==> src/rtl/pe_inject_queue.sv <==
// pe_inject_queue: injection-side buffer between a PE and its 3D Hoplite router.
// Flits from the PE are queued in a small FIFO. The head flit is offered to the router
// for one cycle, and the block then waits one cycle for the router's registered
// injection_success. A refused flit is offered again, so flits leave in the order
// they arrived.
//
// state | meaning
// IDLE  | FIFO empty, nothing offered to the router
// ISSUE | head flit on pe_input with pe_in_valid=1 (exactly one cycle)
// WAIT  | injection_success reports the flit offered in ISSUE; pop on success
module pe_inject_queue #(
  parameter int FLIT_SIZE = 128,
  parameter int DEPTH     = 8,
  parameter int PTR_W     = 3,
  parameter int CNT_W     = 32
) (
  input  logic                 clk,
  input  logic                 rst,
  input  logic                 src_valid,
  input  logic [FLIT_SIZE-1:0] src_flit,
  output logic                 src_ready,
  output logic                 pe_in_valid,
  output logic [FLIT_SIZE-1:0] pe_input,
  input  logic                 injection_success,
  output logic [PTR_W:0]       occupancy,
  output logic                 fifo_empty,
  output logic                 fifo_full,
  output logic [CNT_W-1:0]     inject_count,
  output logic [CNT_W-1:0]     retry_count
);

  typedef enum logic [1:0] {
    IDLE  = 2'd0,
    ISSUE = 2'd1,
    WAIT  = 2'd2
  } state_t;

  localparam logic [PTR_W:0] DEPTH_C = (PTR_W + 1)'(DEPTH);

  state_t               state;
  logic [FLIT_SIZE-1:0] mem [DEPTH];
  logic [PTR_W-1:0]     wr_ptr;
  logic [PTR_W-1:0]     rd_ptr;
  logic [PTR_W-1:0]     head_addr;
  logic [PTR_W:0]       count;
  logic [PTR_W:0]       count_next;
  logic [FLIT_SIZE-1:0] head_next;
  logic                 wr_en;
  logic                 pop;

  assign src_ready  = (count != DEPTH_C);
  assign wr_en      = src_valid && src_ready;
  assign pop        = (state == WAIT) && injection_success;
  assign count_next = count + {{PTR_W{1'b0}}, wr_en} - {{PTR_W{1'b0}}, pop};

  assign occupancy  = count;
  assign fifo_empty = (count == '0);
  assign fifo_full  = (count == DEPTH_C);

  // The flit to offer next cycle sits at rd_ptr, or at rd_ptr+1 if the head pops now.
  // If that slot is being written this very cycle, the memory does not hold it yet,
  // so the incoming flit is forwarded straight into the output register.
  always_comb begin
    head_addr = pop ? rd_ptr + PTR_W'(1) : rd_ptr;
    head_next = mem[head_addr];
    if (wr_en && (wr_ptr == head_addr)) begin
      head_next = src_flit;
    end
  end

  // Storage array; not reset, since the pointer reset discards its contents.
  always_ff @(posedge clk) begin
    if (wr_en) begin
      mem[wr_ptr] <= src_flit;
    end
  end

  // FIFO pointers and occupancy count.
  always_ff @(posedge clk) begin
    if (rst) begin
      wr_ptr <= '0;
      rd_ptr <= '0;
      count  <= '0;
    end else begin
      if (wr_en) begin
        wr_ptr <= wr_ptr + PTR_W'(1);
      end
      if (pop) begin
        rd_ptr <= rd_ptr + PTR_W'(1);
      end
      count <= count_next;
    end
  end

  // Offer sequencer: one ISSUE/WAIT round trip per attempt, with registered router outputs.
  always_ff @(posedge clk) begin
    if (rst) begin
      state       <= IDLE;
      pe_in_valid <= 1'b0;
      pe_input    <= '0;
    end else begin
      pe_in_valid <= 1'b0;
      pe_input    <= '0;
      case (state)
        IDLE: begin
          if (count != '0) begin
            state       <= ISSUE;
            pe_in_valid <= 1'b1;
            pe_input    <= head_next;
          end
        end
        ISSUE: begin
          state <= WAIT;
        end
        WAIT: begin
          // A refusal re-offers the same head; a success moves to the next flit if one exists.
          if (!injection_success || (count_next != '0)) begin
            state       <= ISSUE;
            pe_in_valid <= 1'b1;
            pe_input    <= head_next;
          end else begin
            state <= IDLE;
          end
        end
        default: begin
          state <= IDLE;
        end
      endcase
    end
  end

  // Statistics: accepted flits and refused attempts, both wrapping.
  always_ff @(posedge clk) begin
    if (rst) begin
      inject_count <= '0;
      retry_count  <= '0;
    end else if (state == WAIT) begin
      if (injection_success) begin
        inject_count <= inject_count + CNT_W'(1);
      end else begin
        retry_count <= retry_count + CNT_W'(1);
      end
    end
  end

endmodule

==> config.mk <==
export PLATFORM = asap7
export DESIGN_NAME = pe_inject_queue
export DESIGN_NICKNAME = d
export VERILOG_FILES = /design/src/rtl/pe_inject_queue.sv
export SDC_FILE = /design/constraint.sdc
export NUM_CORES = 2
export LEC_CHECK = 0
export BUFFER_PORTS_ARGS = -buffer_cell BUFx2_ASAP7_75t_R
export CAP_MARGIN = 20
export CORE_ASPECT_RATIO = 0.8
export CORE_MARGIN = 1
export CORE_UTILIZATION = 50
export CORNER = WC
export DETAILED_ROUTE_END_ITERATION = 8
export PLACE_DENSITY = 0.72
export RECOVER_POWER = 50
export SLEW_MARGIN = 20
export SYNTH_ARGS = -nofsm -noshare
export SYNTH_HDL_FRONTEND = slang
export SYNTH_SLANG_ARGS = --single-unit
==> constraint.sdc <==
# times in ps, capacitances in fF
create_clock -name clk -period 660 [get_ports clk]
set_input_delay 0 -clock clk [delete_from_list [all_inputs] [get_ports clk]]
set_output_delay 0 -clock clk [all_outputs]
set_load 0.5 [all_outputs]
==> summary.md <==
The tools report the M4 track demand over resource as 2.39%. The classification of the worst-slack hold path was input port to flop. The flow ran to the end, but the final reports show violations. The final-report hold violation count was 0.

The worst setup path is captured at a flop. In this run the critical register-to-register path is captured at pe_input[94]. After synthesis the netlist holds a flip-flop and latch count of 1229. H-tree depth: 3.

The maximum net fanout on the critical path was 18; the slack of the critical path was -28.7 ps. The tools report the clock latency reported for the late side of the worst-skew pair as 130 ps. The run gives 0 as the number of pins with negative max-slew slack in the final report.

The detailed router placed 56.1k vias in this run. The initial core utilization was 50.4%. Using the TritonRoute via totals, the vias-per-cell ratio works out to 7.76.

The detailed placement HPWL is 11100 microns, and the width of the die is 47.9 microns. The overall power of the completed layout was 6.40 mW. The global-route usage over all layers is 11.2%, and the vertical extent of the die is 38.7 microns. The placeable core region came out at 1670 sq um. Dividing the final minimum period by the clock period gives 104%.

In this run, the clock network consumes 24.7% of the power. Counting every instance in the synthesized netlist gives 6175. STA puts the critical path data required time at 775 ps.

The tools report the total nets after synthesis as 6308. Setup repair after global routing could not meet its margin everywhere. In this run switching power makes up 26.6% of total power.

Final setup violation count: 83. The worst hold path begins at src_flit[26]. The core occupancy in the finished layout came out at 56.3%. Derived from the worst setup path, the maximum achievable clock frequency is 1450 MHz.

The repair_antennas step left the layout with diodes totalling 0. The setup check on the worst reg-to-reg path leaves a slack of -29 ps. The clock root buffer is BUFx16f_ASAP7_75t_R. The startpoint kind of the worst setup timing path is a flop. Measured against its own limit, the worst slew margin works out to 25.2%.

After synthesis the cells add up to 842 sq um. Counting flops with an async set or reset pin after synthesis yields a share of 0%. At the pin with the least slew margin, the transition time is 239 ps.

The area of the multi-input gates is 416 sq um, and the total area of sequential cells is 358 sq um. After global routing, the most crowded layer is M2. The most used flip-flop cell after synthesis is DFFHQNx1_ASAP7_75t_R. Once layout is complete, the cells apart from fillers number 7221. For this block, the initial DRC count from the detailed router was 1400. The run gives 17700 microns as the wire length reported by the detailed router. At the end of the flow, the number of nets in the layout was 6965.

The tree built by TritonCTS fans out to 1229 sinks. Row generation in the floorplan step produced 135 rows. The launch point of the worst reg-to-reg path is occupancy[0]. The first global-routing pass estimated 27000 microns of wire.

Once placement completed, the tool counted placed cells totaling 6441. The mean instance size in the synthesized netlist is 0.136 sq um, and the via count of the first global-routing pass is 50.9k. After filler insertion, the fill cell instance count of the layout stands at 7950. The worst hold slack is 19.5 ps. Between clock sinks in the finished design, the worst skew comes to 13.5 ps. In the routed design, unresolved DRC markers number 0.

Leaving out fill and tap cells, the most frequent cells in the layout are DFFHQNx1_ASAP7_75t_R, BUFx2_ASAP7_75t_R, NOR2x1_ASAP7_75t_R. Buffers inserted during clock tree synthesis total 67. The pin count of the biggest net entering global routing is 77, and the clock period minus final worst setup slack is 689 ps.

The reported leakage power is 11300 nW. The run gives 1 as the number of synthesis warnings. The congestion estimate from routability-driven global placement came to 0.550.

Logic gate share of total power: 28.1%. In the final layout, the share of cells above drive strength 1 is 34.1%. The count of cell types in the netlist is 37. The number of buffers inserted by port buffering was 331; the M3 capacity usage during global routing was 21.6%. The library cell used most frequently in the layout, excluding fill and tap cells, is DFFHQNx1_ASAP7_75t_R. The run gives 804 ps as the critical path arrival. In this run the count of I/O pins placed on the die edge is 332.

In this run, flip-flops and latches consume 47.2% of the power. Across the run, the number of max-cap violations was 0. The tools report the switching power of the nets as 1.70 mW. The checks that failed: negative setup slack. Along the worst hold path, the cell count comes to 5. The number of cells on the worst reg-to-reg path is 14, and the M2 usage is 29.3%. Counting along the longest clock path gives a buffer depth of 3. The clock-pin slew on the worst setup and hold paths is 22 ps. The worst-case IR drop observed on VDD is 2.72 mV.

After global routing the overflow that remains totals 0. The routed wirelength normalized by instance count is 2.46 microns, and the die area is 1850 sq um. The tools report the internal power as 4.69 mW. The critical setup path kind was flop to flop. Dividing total power by cell area gives a power density of 6810 nW/um^2. Sequential cells were found to cover 42.6% of the synthesized design area.

The number of detailed-routing iterations run before antenna repair is 7, and the count of nets left with antenna violations after detail routing is 0. TritonCTS built the clock tree. The area growth from synthesis to layout is 11.7%. The tools report the hold path endpoint as mem[5][26].
final cells by class:
cell class              count  area share, %
clock buffers             105           3.85
clock inverters            15          0.222
inverters                 462           2.15
multi-input cells        3845           44.3
flip-flops and latches   1229           38.1
well taps                 338           1.05
repair buffers           1227           10.3
repair_timing:
action                                  in CTS  in global routing
endpoints found under the setup margin      58                117
pin swaps                                    7                 12
gates cloned                                 0                  2
hold buffers                               646                  1
resized for setup                            7                 12
setup buffers                                0                  9
hold endpoints to repair                  1197                  1
worst max path at each step:
stage                  from           end  cells past startpoint
6_report       occupancy[0]  pe_input[94]                     14
5_1_grt        occupancy[0]  pe_input[94]                     14
4_1_cts        occupancy[0]  pe_input[78]                     12
3_5_place_dp   occupancy[0]   pe_input[3]                     13
3_3_place_gp   occupancy[1]  pe_input[48]                     13
2_1_floorplan  occupancy[0]   pe_input[0]                     14
routing by layer:
| metal | routed length, microns | share of wire (%) | vias up |
|---|---|---|---|
| M1 | - | - | 21900 |
| M2 | 7500 | 42 | 30800 |
| M3 | 8100 | 46 | 3031 |
| M4 | 1820 | 10 | 283 |
| M5 | 317 | 1.8 | 0 |
| M6 | 0 | 0 | 0 |
| M7 | 0 | 0 | - |
sequential cells by signal, indices dropped and copies added (netlist names):
signal	flops
rd_ptr	3
pe_input	128
inject_count	32
wr_ptr	3
state	2
occupancy	4
mem	1024
pe_in_valid	1
retry_count	32
power by group through the flow:
stage | combinational, mW | clock, mW | sequential, mW
5_1_grt | 1.89 | 1.64 | 3.05
3_5_place_dp | 1.65 | 0 | 3.08
4_1_cts | 1.78 | 1.59 | 3.03
6_report | 1.80 | 1.58 | 3.02
2_1_floorplan | 1.51 | 0 | 3.04
3_3_place_gp | 1.64 | 0 | 3.08
worst max-delay path: stages (launching register included):
cell and delay, ps:
DFFHQNx1_ASAP7_75t_R 82, AND3x2_ASAP7_75t_R 55, NAND2x2_ASAP7_75t_R 21, NAND2x2_ASAP7_75t_R 23, AND2x4_ASAP7_75t_R 31, OAI21x1_ASAP7_75t_R 17, FAx1_ASAP7_75t_R 41, XNOR2x2_ASAP7_75t_R 65
XNOR2x2_ASAP7_75t_R 41, OR5x1_ASAP7_75t_R 65, OA21x2_ASAP7_75t_R 50, BUFx3_ASAP7_75t_R 35, BUFx12f_ASAP7_75t_R 30, BUFx12f_ASAP7_75t_R 37, OA211x2_ASAP7_75t_R 60
cell families (layout without fill, tap and decap cells):
group           after synthesis  after routing  share of synthesized area [%]
compound gates             1818           1818                           26.8
xor+xnor                     42             42                          0.809
fa+ha+maj                     1              1                         0.0242
buf+inv                    1101           1809                           8.00
flops                      1229           1229                           42.6
simple gates               1984           1984                           21.8
per-stage QoR:
| stage | TNS (ps) | worst slack, ps | area, sq um |
|---|---|---|---|
| floorplan | -527 | -7.77 | 844 |
| global placement | 0 | 3.66 | 852 |
| detailed placement | 0 | 2.76 | 852 |
| CTS | -44.4 | -6.18 | 938 |
| global route | -2840 | -40.0 | 940 |
| finish | -1252 | -28.7 | 940 |
synthesized netlist by cell type, drive strengths merged (14+ instances only):
library cell | count | area (sq um)
OR3 | 34 | 2.97
OA211 | 385 | 44.9
NAND3 | 128 | 20.5
OR5 | 14 | 1.66
AND3 | 298 | 26.1
BUF | 639 | 47.1
NAND2 | 277 | 24.3
DFFHQN | 1229 | 358
OR2 | 136 | 12.0
OAI21 | 16 | 1.87
OR4 | 18 | 1.85
XNOR2 | 41 | 6.65
AO21 | 1025 | 89.7
AND2 | 43 | 3.82
NOR2 | 1030 | 90.1
OA31 | 128 | 28.0
INV | 462 | 20.2
AO211 | 256 | 59.7
No activity file was read; power rests on OpenSTA's default activity.
